## src/rtl/miss_handler_q.sv

```systemverilog
// rtl/miss_handler_q.sv - queued cache line-miss handler feeding SDRAM bursts
`timescale 1ns/1ps
`ifndef maxTrans
`define maxTrans 64
`endif

module miss_handler_q #(
  parameter int          LINE_W    = 64,
  parameter int          TAG_W     = 3,
  parameter int          INDEX_W   = 4,
  parameter int          DEPTH     = 4,
  parameter logic [24:0] BASE_ADDR = 25'd0
) (
  input  logic                             clk,
  input  logic                             rst,
  output logic [24:0]                      addr_cache_to_sdram,
  output logic [$clog2(`maxTrans)-1:0]     transSize,
  output logic                             readReq,
  input  logic                             readValid_out,
  input  logic [31:0]                      readData,
  input  logic                             doneRead,
  input  logic [TAG_W+INDEX_W-1:0]         to_mh_addr,
  input  logic                             to_mh_valid,
  output logic                             from_mh_stall,
  output logic [LINE_W-1:0]                from_mh_data,
  output logic [TAG_W+INDEX_W-1:0]         from_mh_addr,
  output logic                             from_mh_valid,
  input  logic                             to_mh_stall,
  output logic [$clog2(DEPTH+1)-1:0]       mh_pending
);

  localparam int NUM_REQ = LINE_W / 32;
  localparam int AW      = TAG_W + INDEX_W;
  localparam int CW      = $clog2(DEPTH + 1);
  localparam int PW      = (DEPTH > 1) ? $clog2(DEPTH) : 1;
  localparam int BW      = $clog2(NUM_REQ + 1);
  localparam int TW      = $clog2(`maxTrans);

  localparam logic [1:0] S_IDLE = 2'd0;
  localparam logic [1:0] S_REQ  = 2'd1;
  localparam logic [1:0] S_XFER = 2'd2;
  localparam logic [1:0] S_HOLD = 2'd3;

  if ((LINE_W <= 0) || (LINE_W % 32 != 0)) begin : g_bad_line_w
    $fatal(1, "miss_handler_q: LINE_W must be a positive multiple of 32");
  end
  if (DEPTH < 2) begin : g_bad_depth
    $fatal(1, "miss_handler_q: DEPTH must be at least 2");
  end

  logic [1:0]        r_state;
  logic [AW-1:0]     r_mem [DEPTH];
  logic [PW-1:0]     r_wptr;
  logic [PW-1:0]     r_rptr;
  logic [CW-1:0]     r_count;
  logic [AW-1:0]     r_last;
  logic [AW-1:0]     r_cur;
  logic [BW-1:0]     r_beat;
  logic [LINE_W-1:0] r_line;
  logic [24:0]       r_saddr;

  logic              w_full;
  logic              w_dup;
  logic              w_enq;
  logic              w_pop;
  logic              w_beat_wr;
  logic [AW-1:0]     w_head;
  logic [24:0]       w_xlat;

  assign w_full = (r_count == CW'(DEPTH));
  // r_last is only meaningful while something is queued: it is then the tail entry.
  assign w_dup  = ((r_count != '0) && (to_mh_addr == r_last)) ||
                  ((r_state != S_IDLE) && (to_mh_addr == r_cur));
  assign w_enq  = to_mh_valid && !w_full && !w_dup;
  assign w_pop  = (r_count != '0) &&
                  ((r_state == S_IDLE) || ((r_state == S_HOLD) && !to_mh_stall));
  assign w_head = r_mem[r_rptr];
  assign w_xlat = BASE_ADDR + 25'(w_head) * 25'(NUM_REQ);
  assign w_beat_wr = (r_state == S_XFER) && readValid_out && (r_beat < BW'(NUM_REQ));

  always_ff @(posedge clk) begin
    if (w_enq) r_mem[r_wptr] <= to_mh_addr;
  end

  always_ff @(posedge clk or posedge rst) begin
    if (rst) begin
      r_wptr  <= '0;
      r_rptr  <= '0;
      r_count <= '0;
      r_last  <= '0;
    end else begin
      if (w_enq) begin
        r_wptr <= (r_wptr == PW'(DEPTH - 1)) ? '0 : r_wptr + 1'b1;
        r_last <= to_mh_addr;
      end
      if (w_pop) r_rptr <= (r_rptr == PW'(DEPTH - 1)) ? '0 : r_rptr + 1'b1;
      r_count <= r_count + CW'(w_enq) - CW'(w_pop);
    end
  end

  always_ff @(posedge clk or posedge rst) begin
    if (rst) begin
      r_state <= S_IDLE;
      r_cur   <= '0;
      r_saddr <= '0;
      r_beat  <= '0;
      r_line  <= '0;
    end else begin
      if (w_pop) begin
        r_cur   <= w_head;
        r_saddr <= w_xlat;
        r_beat  <= '0;
      end
      // Beats past the end of the line saturate the counter and are dropped.
      if (w_beat_wr) begin
        r_beat <= r_beat + 1'b1;
        for (int i = 0; i < NUM_REQ; i++) begin
          if (r_beat == BW'(i)) r_line[LINE_W-1-32*i -: 32] <= readData;
        end
      end
      case (r_state)
        S_IDLE:  if (w_pop) r_state <= S_REQ;
        S_REQ:   r_state <= S_XFER;
        S_XFER:  if (doneRead) r_state <= S_HOLD;
        default: if (!to_mh_stall) r_state <= w_pop ? S_REQ : S_IDLE;
      endcase
    end
  end

  assign readReq             = (r_state == S_REQ) || (r_state == S_XFER);
  assign from_mh_valid       = (r_state == S_HOLD);
  assign from_mh_stall       = w_full;
  assign mh_pending          = r_count;
  assign from_mh_data        = r_line;
  assign from_mh_addr        = r_cur;
  assign addr_cache_to_sdram = r_saddr;
  assign transSize           = TW'(NUM_REQ);

endmodule
```

## config.mk

```make
export PLATFORM = asap7
export DESIGN_NAME = miss_handler_q
export DESIGN_NICKNAME = d
export VERILOG_FILES = /design/src/rtl/miss_handler_q.sv
export SDC_FILE = /design/constraint.sdc
export NUM_CORES = 1
export LEC_CHECK = 0
export BUFFER_PORTS_ARGS = -buffer_cell BUFx3_ASAP7_75t_R
export CAP_MARGIN = 40
export CORE_MARGIN = 2
export CORE_UTILIZATION = 55
export CORNER = BC
export CTS_CLUSTER_DIAMETER = 5
export CTS_CLUSTER_SIZE = 14
export DETAILED_ROUTE_END_ITERATION = 7
export GPL_ROUTABILITY_DRIVEN = 0
export PLACE_DENSITY = 0.82
export SLEW_MARGIN = 15
export SYNTH_ARGS = -nofsm -noshare
export SYNTH_HDL_FRONTEND = slang
export SYNTH_SLANG_ARGS = --single-unit
```

## constraint.sdc

```tcl
# times in ps, capacitances in fF
create_clock -name clk -period 580 [get_ports clk]
set_input_delay 58 -clock clk [delete_from_list [all_inputs] [get_ports clk]]
set_output_delay 58 -clock clk [all_outputs]
set_load 2 [all_outputs]
```

## asap7_excerpts/config.mk

```make
# Excerpt of asap7/config.mk
# A value set with ?= is a default, which the design's own settings replace.
export DONT_USE_CELLS          = *x1p*_ASAP7* *xp*_ASAP7*
export DONT_USE_CELLS          += SDF* ICG*
export IO_PLACER_H             ?= M4
export IO_PLACER_V             ?= M5
export MIN_ROUTING_LAYER       ?= M2
export MIN_CLK_ROUTING_LAYER   ?= M4
export MAX_ROUTING_LAYER       ?= M7
```

## asap7_excerpts/tech.lef

```lef
# Excerpt of asap7/lef/asap7_tech_1x_201209.lef
LAYER M2
  TYPE ROUTING ;
  DIRECTION HORIZONTAL ;
  WIDTH 0.018 ;
  PITCH 0.045 0.036 ;
END M2
LAYER M3
  TYPE ROUTING ;
  DIRECTION VERTICAL ;
  PITCH 0.036 ;
  WIDTH 0.018 ;
END M3
LAYER M4
  TYPE ROUTING ;
  DIRECTION HORIZONTAL ;
  PITCH 0.048 ;
  WIDTH 0.024 ;
END M4
LAYER M5
  TYPE ROUTING ;
  DIRECTION VERTICAL ;
  PITCH 0.048 ;
  WIDTH 0.024 ;
END M5
LAYER M6
  TYPE ROUTING ;
  DIRECTION HORIZONTAL ;
  PITCH 0.064 ;
  WIDTH 0.032 ;
END M6
LAYER M7
  TYPE ROUTING ;
  DIRECTION VERTICAL ;
  PITCH 0.064 ;
  WIDTH 0.032 ;
  TYPE ROUTING ;
  DIRECTION VERTICAL ;
END M7
# Excerpt of asap7/lef/asap7sc7p5t_28_R_1x_220121a.lef
SITE asap7sc7p5t
  CLASS CORE ;
  SIZE 0.054 BY 0.270 ;
END asap7sc7p5t
```

## asap7_excerpts/setRC.tcl

```tcl
# Excerpt of asap7/setRC.tcl
# kohm/um and fF/um, for estimates until the routed wires are extracted.
set_layer_rc -layer M2 -resistance 4.62311E-02 -capacitance 1.84542E-01
set_layer_rc -layer M3 -resistance 3.63251E-02 -capacitance 1.53955E-01
set_layer_rc -layer M4 -resistance 2.03083E-02 -capacitance 1.89434E-01
set_layer_rc -layer M5 -resistance 1.93005E-02 -capacitance 1.71593E-01
set_layer_rc -layer M6 -resistance 1.18619E-02 -capacitance 1.76146E-01
set_layer_rc -layer M7 -resistance 1.25311E-02 -capacitance 1.47030E-01
set_wire_rc -signal -resistance 3.23151E-02 -capacitance 1.73323E-01
set_wire_rc -clock -resistance 5.13971E-02 -capacitance 1.44549E-01
```

## asap7_excerpts/cells.lib

```liberty
/* Excerpt of the cell library that the flow read, with its values unchanged. It holds, for a
   selection of cell families, the type with the most total area after synthesis of the first run.
   Some cells of the worst setup path after layout of the first run are included. Delay tables are
   given for some arcs of that path. Of an arc's conditions, only those that set its delay on the
   path are kept. The other tables are samples, cut to their first index points. All files have the
   units and conditions of the first. Other cells, attributes and tables are omitted. */
/* asap7/lib/NLDM/asap7sc7p5t_AO_RVT_FF_nldm_211120.lib.gz */
library (asap7sc7p5t_AO_RVT_FF_nldm_211120) {
  delay_model : table_lookup;
  capacitive_load_unit (1,ff);
  leakage_power_unit : "1pW";
  time_unit : "1ps";
  voltage_unit : "1V";
  nom_temperature : 0;
  nom_voltage : 0.77;
  operating_conditions (PVT_0P77V_0C) {
    process : 1;
    temperature : 0;
    voltage : 0.77;
  }
  cell (AO21x1_ASAP7_75t_R) {
    area : 0.08748;
    leakage_power () {
      value : 82.0151;
    }
    pin (Y) {
      direction : output;
      function : "(A1 * A2) + (B)";
    }
    pin (A1) {
      direction : input;
      capacitance : 0.620008;
    }
    pin (A2) {
      direction : input;
      capacitance : 0.634173;
    }
    pin (B) {
      direction : input;
      capacitance : 0.634463;
    }
  }
}
/* asap7/lib/NLDM/asap7sc7p5t_OA_RVT_FF_nldm_211120.lib.gz */
library (asap7sc7p5t_OA_RVT_FF_nldm_211120) {
  power_lut_template (power_template_7x7_x1) {
    variable_1 : input_transition_time;
    variable_2 : total_output_net_capacitance;
  }
  cell (OA21x2_ASAP7_75t_R) {
    area : 0.10206;
    leakage_power () {
      value : 118.393;
    }
    pin (Y) {
      direction : output;
      function : "(A1 * B) + (A2 * B)";
      internal_power () {
        related_pin : "B";
        when : "(!A1 * A2)";
        rise_power (power_template_7x7_x1) {
          index_1 ("5, 10, 20");
          index_2 ("1.44, 2.88");
          values ( \
            "0.2211, 0.231332", \
            "0.215092, 0.224645", \
            "0.210249, 0.217085" \
          );
        }
      }
    }
    pin (A1) {
      direction : input;
      capacitance : 0.618357;
    }
    pin (A2) {
      direction : input;
      capacitance : 0.64849;
    }
    pin (B) {
      direction : input;
      capacitance : 0.636321;
    }
  }
}
/* asap7/lib/NLDM/asap7sc7p5t_SIMPLE_RVT_FF_nldm_211120.lib.gz */
library (asap7sc7p5t_SIMPLE_RVT_FF_nldm_250407) {
  lu_table_template (delay_template_7x7) {
    variable_1 : input_net_transition;
    variable_2 : total_output_net_capacitance;
  }
  cell (FAx1_ASAP7_75t_R) {
    area : 0.20412;
    pin (CON) {
      direction : output;
      function : "(!A * !B) + (!A * !CI) + (!B * !CI)";
      timing () {
        related_pin : "CI";
        timing_sense : negative_unate;
        timing_type : combinational;
        when : "(!A * B)";
        cell_rise (delay_template_7x7) {
          index_1 ("5, 10, 20, 40, 80, 160, 320");
          index_2 ("0.72, 1.44, 2.88, 5.76, 11.52, 23.04, 46.08");
          values ( \
            "13.4748, 17.357, 24.9282, 39.8634, 69.5852, 128.93, 247.564", \
            "14.9002, 18.8075, 26.4331, 41.4159, 71.1427, 130.533, 249.192", \
            "17.9819, 21.8717, 29.5052, 44.5427, 74.3594, 133.754, 252.422", \
            "23.0376, 27.7676, 35.8551, 50.8996, 80.7694, 140.195, 258.893", \
            "29.8491, 36.0523, 46.5197, 63.7903, 93.7402, 153.196, 271.911", \
            "39.5308, 47.439, 60.9668, 83.2717, 119.301, 179.353, 298.026", \
            "53.6574, 63.7387, 81.1901, 110.409, 157.159, 230.078, 350.627" \
          );
        }
      }
    }
    pin (SN) {
      direction : output;
      function : "(A * B * !CI) + (A * !B * CI) + (!A * B * CI) + (!A * !B * !CI)";
    }
    pin (A) {
      direction : input;
      capacitance : 2.04328;
    }
    pin (B) {
      direction : input;
      capacitance : 2.24198;
    }
    pin (CI) {
      direction : input;
      capacitance : 1.65129;
    }
  }
  cell (OR4x2_ASAP7_75t_R) {
    area : 0.11664;
    pin (Y) {
      direction : output;
      function : "(A) + (B) + (C) + (D)";
      timing () {
        related_pin : "C";
        timing_sense : positive_unate;
        timing_type : combinational;
        cell_fall (delay_template_7x7) {
          index_1 ("5, 10, 20, 40, 80, 160, 320");
          index_2 ("1.44, 2.88, 5.76, 11.52, 23.04, 46.08, 92.16");
          values ( \
            "31.1404, 34.4198, 39.6615, 48.251, 63.0678, 90.5529, 144.235", \
            "32.0426, 35.3186, 40.5636, 49.1541, 63.989, 91.433, 145.147", \
            "33.772, 37.0467, 42.2917, 50.8846, 65.7045, 93.1941, 146.891", \
            "37.1491, 40.4303, 45.6838, 54.2735, 69.1358, 96.5985, 150.297", \
            "42.4906, 45.891, 51.3268, 60.1022, 75.159, 102.717, 156.422", \
            "51.7701, 55.3121, 60.8943, 69.8834, 85.1029, 112.961, 166.775", \
            "67.8466, 71.6508, 77.6112, 86.9934, 102.537, 130.508, 184.479" \
          );
        }
      }
    }
    pin (A) {
      direction : input;
      capacitance : 0.656953;
    }
    pin (B) {
      direction : input;
      capacitance : 0.61397;
    }
    pin (C) {
      direction : input;
      capacitance : 0.611683;
    }
    pin (D) {
      direction : input;
      capacitance : 0.629715;
    }
  }
}
/* asap7/lib/NLDM/asap7sc7p5t_SEQ_RVT_FF_nldm_220123.lib */
library (asap7sc7p5t_SEQ_RVT_FF_nldm_220123) {
  lu_table_template (delay_template_7x7) {
    variable_1 : input_net_transition;
    variable_2 : total_output_net_capacitance;
  }
  power_lut_template (passive_power_template_7x1) {
    variable_1 : input_transition_time;
  }
  cell (DFFASRHQNx1_ASAP7_75t_R) {
    area : 0.37908;
    leakage_power () {
      value : 190.671;
    }
    pin (QN) {
      direction : output;
      function : "IQN";
      timing () {
        related_pin : "CLK";
        timing_sense : non_unate;
        timing_type : rising_edge;
        cell_rise (delay_template_7x7) {
          index_1 ("5, 10, 20, 40, 80, 160, 320");
          index_2 ("0.72, 1.44, 2.88, 5.76, 11.52, 23.04, 46.08");
          values ( \
            "36.9439, 40.4758, 46.3054, 55.9834, 72.4464, 103.23, 163.707", \
            "38.459, 42.001, 47.8334, 57.5094, 74.0094, 104.727, 165.441", \
            "41.1668, 44.7092, 50.5411, 60.2201, 76.7139, 107.432, 168.159", \
            "45.1073, 48.6359, 54.4694, 64.1477, 80.6348, 111.372, 172.001", \
            "50.24, 53.786, 59.6159, 69.2883, 85.7843, 116.456, 177.253", \
            "56.9003, 60.432, 66.263, 75.9417, 92.3965, 123.158, 183.723", \
            "64.9872, 68.507, 74.3301, 83.9773, 100.474, 131.281, 191.669" \
          );
        }
      }
    }
    pin (CLK) {
      direction : input;
      capacitance : 0.503152;
      internal_power () {
        when : "(!D * !RESETN * !SETN * !QN)";
        rise_power (passive_power_template_7x1) {
          index_1 ("5, 10");
          values ( \
            "0.3345, 0.32966" \
          );
        }
      }
    }
    pin (D) {
      direction : input;
      capacitance : 0.623429;
    }
    pin (RESETN) {
      direction : input;
      capacitance : 0.802909;
    }
    pin (SETN) {
      direction : input;
      capacitance : 1.16446;
    }
    ff (IQN,IQNN) {
      clear : "!SETN";
      clocked_on : "CLK";
      next_state : "!D";
      preset : "!RESETN";
    }
  }
}
```

== Cells and area after synthesis of the first run, for the excerpt's cell types ==
{| class="wikitable"
|+ Instances and area
! library cell !! count !! area (µm²)
|-
| DFFASRHQNx1 || 89 || 33.738
|-
| OA21x2 || 77 || 7.859
|-
| AO21x1 || 74 || 6.474
|-
| OR4x2 || 2 || 0.233
|-
| FAx1 || 1 || 0.204
|-
| other types (33) || 377 || 38.112
|-
| total || 620 || 86.620
|}

== Cell delays on the worst setup path of the routed design of the first run ==
Loads are pin plus wire capacitance. Wire resistance can move a delay away from a plain table lookup.

* Path kind: register to register
* Launch clock arrival: 62.1 ps

{| class="wikitable"
|+ Arc by arc
! library cell !! pins !! edge in and out !! wire delay to the input (ps) !! input slew (ps) !! load (fF) !! arc delay (ps)
|-
| DFFASRHQNx1 || CLK -> QN || rise -> rise || 0.0 || 10.3 || 2.52 || 46.4
|-
| XNOR2x2 || B -> Y || rise -> fall || 0.2 || 25.4 || 0.69 || 27.0
|-
| OR4x2 || C -> Y || fall -> fall || 0.0 || 6.7 || 3.82 || 36.3
|-
| OR3x1 || A -> Y || fall -> fall || 0.3 || 18.9 || 16.83 || 60.5
|-
| AND3x1 || A -> Y || fall -> fall || 1.2 || 92.3 || 0.71 || 22.7
|-
| OA21x2 || A2 -> Y || fall -> fall || 0.1 || 8.1 || 1.84 || 18.4
|-
| FAx1 || CI -> CON || fall -> rise || 0.1 || 9.2 || 1.07 || 16.5
|-
| XNOR2x2 || B -> Y || rise -> fall || 0.1 || 34.1 || 1.05 || 28.8
|-
| XNOR2x2 || B -> Y || fall -> rise || 0.1 || 8.4 || 0.81 || 20.3
|}

* Data arrival time: 341.1 ps
* Data required time: 625.9 ps
* Path slack: 284.8 ps

==> results of run 1 <==
==> power groups by stage <==
stage / clock [mW] / sequential (mW) / combinational [mW]
floorplan: 0 / 0.633 / 0.749
CTS: 0.364 / 0.662 / 0.953
detailed placement: 0 / 0.669 / 0.948
global route: 0.374 / 0.670 / 0.993
finish: 0.362 / 0.661 / 0.955
global placement: 0 / 0.677 / 0.916
==> cell usage after synthesis <==
master / count / share of area
AND2x2: 4 / 0.0040
AND3x1: 7 / 0.0071
AND4x1: 19 / 0.022
AND4x2: 12 / 0.016
AO21x1: 74 / 0.075
AO21x2: 7 / 0.0082
AO221x1: 1 / 0.0017
AO222x2: 1 / 0.0020
AO31x2: 1 / 0.0027
AOI21x1: 20 / 0.027
AOI221x1: 1 / 0.0024
BUFx12f: 1 / 0.0030
BUFx2: 62 / 0.052
BUFx3: 4 / 0.0040
BUFx4f: 4 / 0.0054
BUFx6f: 4 / 0.0067
DFFASRHQNx1: 89 / 0.39
DFFHQNx1: 28 / 0.094
FAx1: 1 / 0.0024
INVx1: 107 / 0.054
NAND2x1: 23 / 0.023
NAND2x2: 1 / 0.0017
NAND3x1: 1 / 0.0019
NOR2x1: 5 / 0.0050
NOR3x2: 1 / 0.0034
OA211x2: 15 / 0.020
OA21x2: 77 / 0.091
OA31x2: 1 / 0.0025
OAI21x1: 5 / 0.0067
OAI22x1: 1 / 0.0017
OR3x1: 11 / 0.011
OR4x1: 6 / 0.0071
OR4x2: 2 / 0.0027
TIEHIx1: 1 / 0.00050
TIELOx1: 1 / 0.00050
XNOR2x1: 3 / 0.0061
XNOR2x2: 10 / 0.019
XOR2x2: 9 / 0.017
==> final timing paths <==
check / from / endpoint / slack, ps
worst min-delay path: readData[5] / from_mh_data[5] / 11
min in group asynchronous: rst / from_mh_data[57] / 17
worst max register to register: r_last[0] / mh_pending[2] / 285
worst max-delay path: r_last[0] / mh_pending[2] / 285
max in group asynchronous: rst / r_beat[1] / 464
worst min register to register: r_mem[1][2] / r_mem[1][2] / 36
==> registers in the layout (all words and copies together) (netlist names) <==
signal and flops:
mh_pending 3, r_state 2, from_mh_addr 7, r_beat 2, from_mh_data 64, r_rptr 2, r_mem 28, r_wptr 2
r_last 7
==> per-layer routing <==
| metal | wire length, um | GRT usage | share of wire |
|---|---|---|---|
| M2 | 705 | 0.194 | 0.34 |
| M3 | 975 | 0.170 | 0.48 |
| M4 | 252 | 0.0379 | 0.12 |
| M5 | 110 | 0.0339 | 0.054 |
| M6 | 0 | 0 | 0 |
| M7 | 0 | 0 | 0 |
==> metrics by stage <==
stage               total power [mW]  utilization  setup slack [ps]  cell area, sq um
floorplan                       1.38            -               295              91.5
global placement                1.59        0.656               238              99.4
detailed placement              1.62        0.662               266               100
CTS                             1.98        0.697               279               106
global route                    2.04        0.701               276               106
finish                          1.98        0.701               285               106
==> kinds of logic (layout without fill, tap and decap cells) <==
group                      after synthesis  after routing  share of synthesized area
DFF                                    117            117                      0.484
adders and majority gates                1              1                    0.00236
AOI/OAI and AO/OA                      204            204                      0.241
other                                    2            113                    0.00101
buffers and inverters                  182            277                      0.125
xor gates and xnor gates                22             22                     0.0412
and+or+nand+nor                         92             92                      0.106
==> worst register-to-register path, stage delays in order, from the launching register on <==
cell	delay [ps]
DFFASRHQNx1	46
XNOR2x2	27
OR4x2	36
OR3x1	61
AND3x1	24
OA21x2	18
FAx1	17
XNOR2x2	29
XNOR2x2	20
==> layout make-up <==
type / count / share of cell area
multi-input cells: 319 / 0.318
tie cells: 113 / 0.0465
well taps: 90 / 0.0247
clock inverters: 2 / 0.00110
inverters: 107 / 0.0442
flip-flops and latches: 117 / 0.394
clock buffers: 30 / 0.0487
repair buffers: 138 / 0.123
==> flow_summary_export.csv, run 1 <==
group,metric,value,unit
finish,layout-drive-gt1-share,0.377,
sta,worst_slew_pin_slew,119,ps
drt,viasPerCell,6.89,
floorplan,initial_core_util,0.572,
min_path,min_delay_path_depth,2,
logic_synthesis,ys_types,38,
drt,dr.pass1.iters,4,
setup_path,critPathMaxStageDelay,61,ps
finish,nFillCells,746,
floorplan,pin_count,153,
clock_network,cts-root-buf,"BUFx4",
clock_network,cts_max_level,4,
setup_path,crit_fanout,20,
setup_path,setup.worst_path.class,"register to register",
drt,routed_wl,2040,um
grt,grt_overflow,0,
clock_network,cts-resized-gates,0,
sta,fin_crit,295,ps
clock_network,insertion_delay,62,ps
drt,drt-wirelength-per-cell,2.23,um
floorplan,dieWidth,16.5,um
logic_synthesis,synth_area,86.6,sq um
clock_network,numClockSinks,117,
power,combPwrFrac,0.483,
clock_network,cts_tree,"done",
place,dp_hpwl,1490,um
floorplan,die_h,16.5,um
run_status,status,"completed",
sta,setup-tns-final,0,ps
finish,final_cell_count_no_fill,916,
setup_path,crit_top_cell,"XNOR2x2",
sta,whs,10.9,ps
setup_path,path_delay_family,"simple AND/OR/NAND/NOR gates",
finish,multi_input_area,33.8,sq um
finish,syn_to_final_growth,22.7,%
logic_synthesis,netlist_instances,620,
drt,antenna_left,0,
sta,post-route-period-util,0.509,
setup_path,cp.depth,8,
sta,rsz0062_at_grt,"false",
sta,relSlewSlack,0.627,
power,pwr-share-clk,0.183,
power,switching_share,0.334,
finish,final_common_cell,"BUFx3",
power,p_sw,661,uW
sta,finalHoldViolCount,0,
grt,grt_start_max_net_pins,68,
logic_synthesis,ys_seq_area_frac,0.484,
floorplan,core,152,sq um
power,peakVddDrop,3940,uV
grt,grt_use_total,0.0888,
setup_path,cp-start-kind,"register",
power,pwr-share-seq,0.334,
finish,mostFrequentLayoutCells,"BUFx3 (131), INVx1 (107), TIEHIx1 (90), DFFASRHQNx1 (89), OA21x2 (77)",
sta,max_freq,3390,MHz
sta,slew_viol_final,0,
place,dp_cells,882,
floorplan,die_area,274,sq um
clock_network,clk_path_buf_depth,2,
power,intPower,1.32,mW
drt,drt_iter0_drc,164,
grt,grt_pass1_vias,5716,
job,maxCapViolations,0,
grt,grt_pass1_wl,3130,um
logic_synthesis,ys_warn_count,1,
setup_path,worstPathRequired,626,ps
setup_path,crit_path_cell_trace,"XNOR2x2 > OR4x2 > OR3x1 > AND3x1 > OA21x2 > FAx1 > XNOR2x2 > XNOR2x2",
drt,route.vias.total,6314,
clock_network,clk_pin_slew_worst_paths,11,ps
sta,skew,5.41,ps
power,cellPowerDensity,18600,nW/um^2
setup_path,crit_slowest_cell,"OR3x1",
finish,area.sequential,41.9,sq um
drt,drc,0,
place,portBuffers,128,
setup_path,cp-end-kind,"register",
clock_network,numCtsBuffers,17,
power,leakagePower,55.3,nW
clock_network,ctsHoldBuffers,0,
logic_synthesis,syn_area_per_cell,0.140,sq um
setup_path,crit_buf_inv,0,
setup_path,r2r_cells,8,
sta,setup_viol,0,
floorplan,rows,45,
clock_network,postCtsSetupBuffers,0,
setup_path,critPathArrivalTime,341,ps
finish,diodes,0,
finish,nets,859,
min_path,hold_class,"input port to register",
logic_synthesis,synth_seq_cells,117,
No activity file was read; power rests on OpenSTA's default activity.
==> run 2, diff against run 1 <==
- CORE_UTILIZATION: 55 -> 50
- PLACE_DENSITY: 0.82 -> 0.78
- clock period: 580 -> 260 ps (I/O delays scaled with it)
==> run 2 against run 1 <==
  * Critical path type unchanged
  * Highest routed layer unchanged
  * Cell area rose by 5.5%
  * Die area grew 7.5%
  * Register-to-register slack worse by 270 ps
  * Flip-flop and latch count stayed put
  * Global-route usage is 0.18 points lower
  * Combinational power increased by 130%
==> flow_summary_export.csv, run 2 (synthesized netlist as in run 1, its figures left out) <==
group,metric,value,unit
clock_network,cts-root-buf,"BUFx4",
drt,drt-wirelength-per-cell,2.11,um
power,peakVddDrop,9810,uV
floorplan,rows,48,
power,leakagePower,58.1,nW
setup_path,crit_fanout,36,
clock_network,cts_tree,"done",
power,cellPowerDensity,39900,nW/um^2
sta,post-route-period-util,0.961,
finish,diodes,0,
setup_path,worstPathRequired,305,ps
power,power,4.47,mW
sta,max_freq,4000,MHz
finish,nets,944,
clock_network,numClockSinks,117,
clock_network,postCtsSetupBuffers,0,
sta,slew_viol_final,0,
grt,grt_start_max_net_pins,38,
sta,setup-tns-final,0,ps
finish,nFillCells,811,
grt,grt_use_total,0.0870,
place,portBuffers,128,
place,detailedPlace.worstSlack,17.6,ps
finish,layout-drive-gt1-share,0.435,
floorplan,core,169,sq um
sta,fin_crit,250,ps
setup_path,cp-end-kind,"register",
setup_path,cp-start-kind,"register",
grt,grt_pass1_wl,3360,um
sta,rsz0062_at_grt,"false",
place,dp_cells,901,
sta,relSlewSlack,0.587,
floorplan,initial_core_util,0.511,
sta,whs,3.85,ps
drt,dr.pass1.iters,4,
setup_path,critPathArrivalTime,295,ps
floorplan,die_h,17.2,um
sta,skew,4.91,ps
setup_path,setup.worst_path.class,"register to register",
job,maxCapViolations,0,
drt,antenna_left,0,
floorplan,pin_count,153,
floorplan,dieWidth,17.2,um
min_path,hold_class,"input port to register",
grt,grt_overflow,0,
floorplan,die_area,295,sq um
drt,viasPerCell,6.64,
clock_network,numCtsBuffers,17,
sta,layout_setup_ws,10.0,ps
sta,finalHoldViolCount,0,
run_status,status,"completed",
sta,setup_viol,0,
drt,route.vias.total,6683,
drt,drc,0,
finish,largest_reg_flops,64,
place,dp_hpwl,1530,um
drt,drt_iter0_drc,178,
finish,final_cell_count_no_fill,1006,
clock_network,clk_path_buf_depth,2,
finish,mostFrequentLayoutCells,"BUFx3 (146), INVx1 (106), TIEHIx1 (90), DFFASRHQNx1 (89), OA21x2 (77)",
finish,syn_to_final_growth,29.5,%
drt,routed_wl,2120,um
grt,grt_pass1_vias,6319,
clock_network,insertion_delay,61,ps
sta,worst_slew_pin_slew,132,ps
finish,final_common_cell,"BUFx3",
clock_network,clk_pin_slew_worst_paths,10,ps
clock_network,cts_max_level,4,
run 2: critical path: stages (launching register included):
cell and delay (ps):
DFFASRHQNx1 46, XNOR2x2 27, OR4x2 36, OR3x1 24, BUFx3 29, NAND2x2 35, OA21x2 23
run 2: area by class of cell:
| type | count | area, sq um | share of cell area |
|---|---|---|---|
| clock buffers | 26 | 5.03 | 0.0449 |
| repair buffers | 223 | 18.6 | 0.166 |
| multi-input cells | 319 | 33.8 | 0.301 |
| clock inverters | 5 | 0.394 | 0.00351 |
| tie cells | 113 | 4.94 | 0.0441 |
| flip-flops and latches | 117 | 41.9 | 0.374 |
| well taps | 96 | 2.80 | 0.0250 |
| inverters | 107 | 4.69 | 0.0419 |
run 2: where the power goes:
group          total [mW]  switching (mW)  leakage [nW]  internal [mW]
registers            1.43           0.191          14.9           1.24
logic                2.21            1.02          38.2           1.19
clock network       0.829           0.284          5.02          0.545
run 2: path summary, 6_finish.rpt:
kind                        startpoint               end  slack [ps]  cells after the start
max                          r_last[0]         r_last[5]          10                      6
min                        to_mh_stall        r_state[1]           4                      3
max reg2reg                  r_last[0]         r_last[5]          10                      6
min reg2reg                r_mem[3][1]       r_mem[3][1]          36                      1
max in group asynchronous          rst  from_mh_data[52]         169                      5
min in group asynchronous          rst     mh_pending[0]           9                      4
run 2: routing by layer:
metal | wire, um | up-vias | share of wire | GRT usage
M7 | 0 | - | 0 | 0
M4 | 232 | 127 | 0.11 | 0.0268
M3 | 1070 | 554 | 0.51 | 0.179
M6 | 0 | 0 | 0 | 0
M5 | 112 | 0 | 0.053 | 0.0335
M1 | - | 2447 | - | -
M2 | 700 | 3555 | 0.33 | 0.184
run 2: per-stage QoR:
| step | util | instance area [sq um] |
|---|---|---|
| floorplan | - | 91.5 |
| finish | 0.662 | 112 |
| CTS | 0.661 | 112 |
| global placement | 0.598 | 101 |
| global route | 0.662 | 112 |
| detailed placement | 0.598 | 101 |
run 2: timing repair:
action / 4_1_cts / 5_1_grt
setup endpoints to repair: 0 / 0
hold buffers: 72 / 2
hold endpoints to repair: 115 / 5
resized for setup: 0 / 0
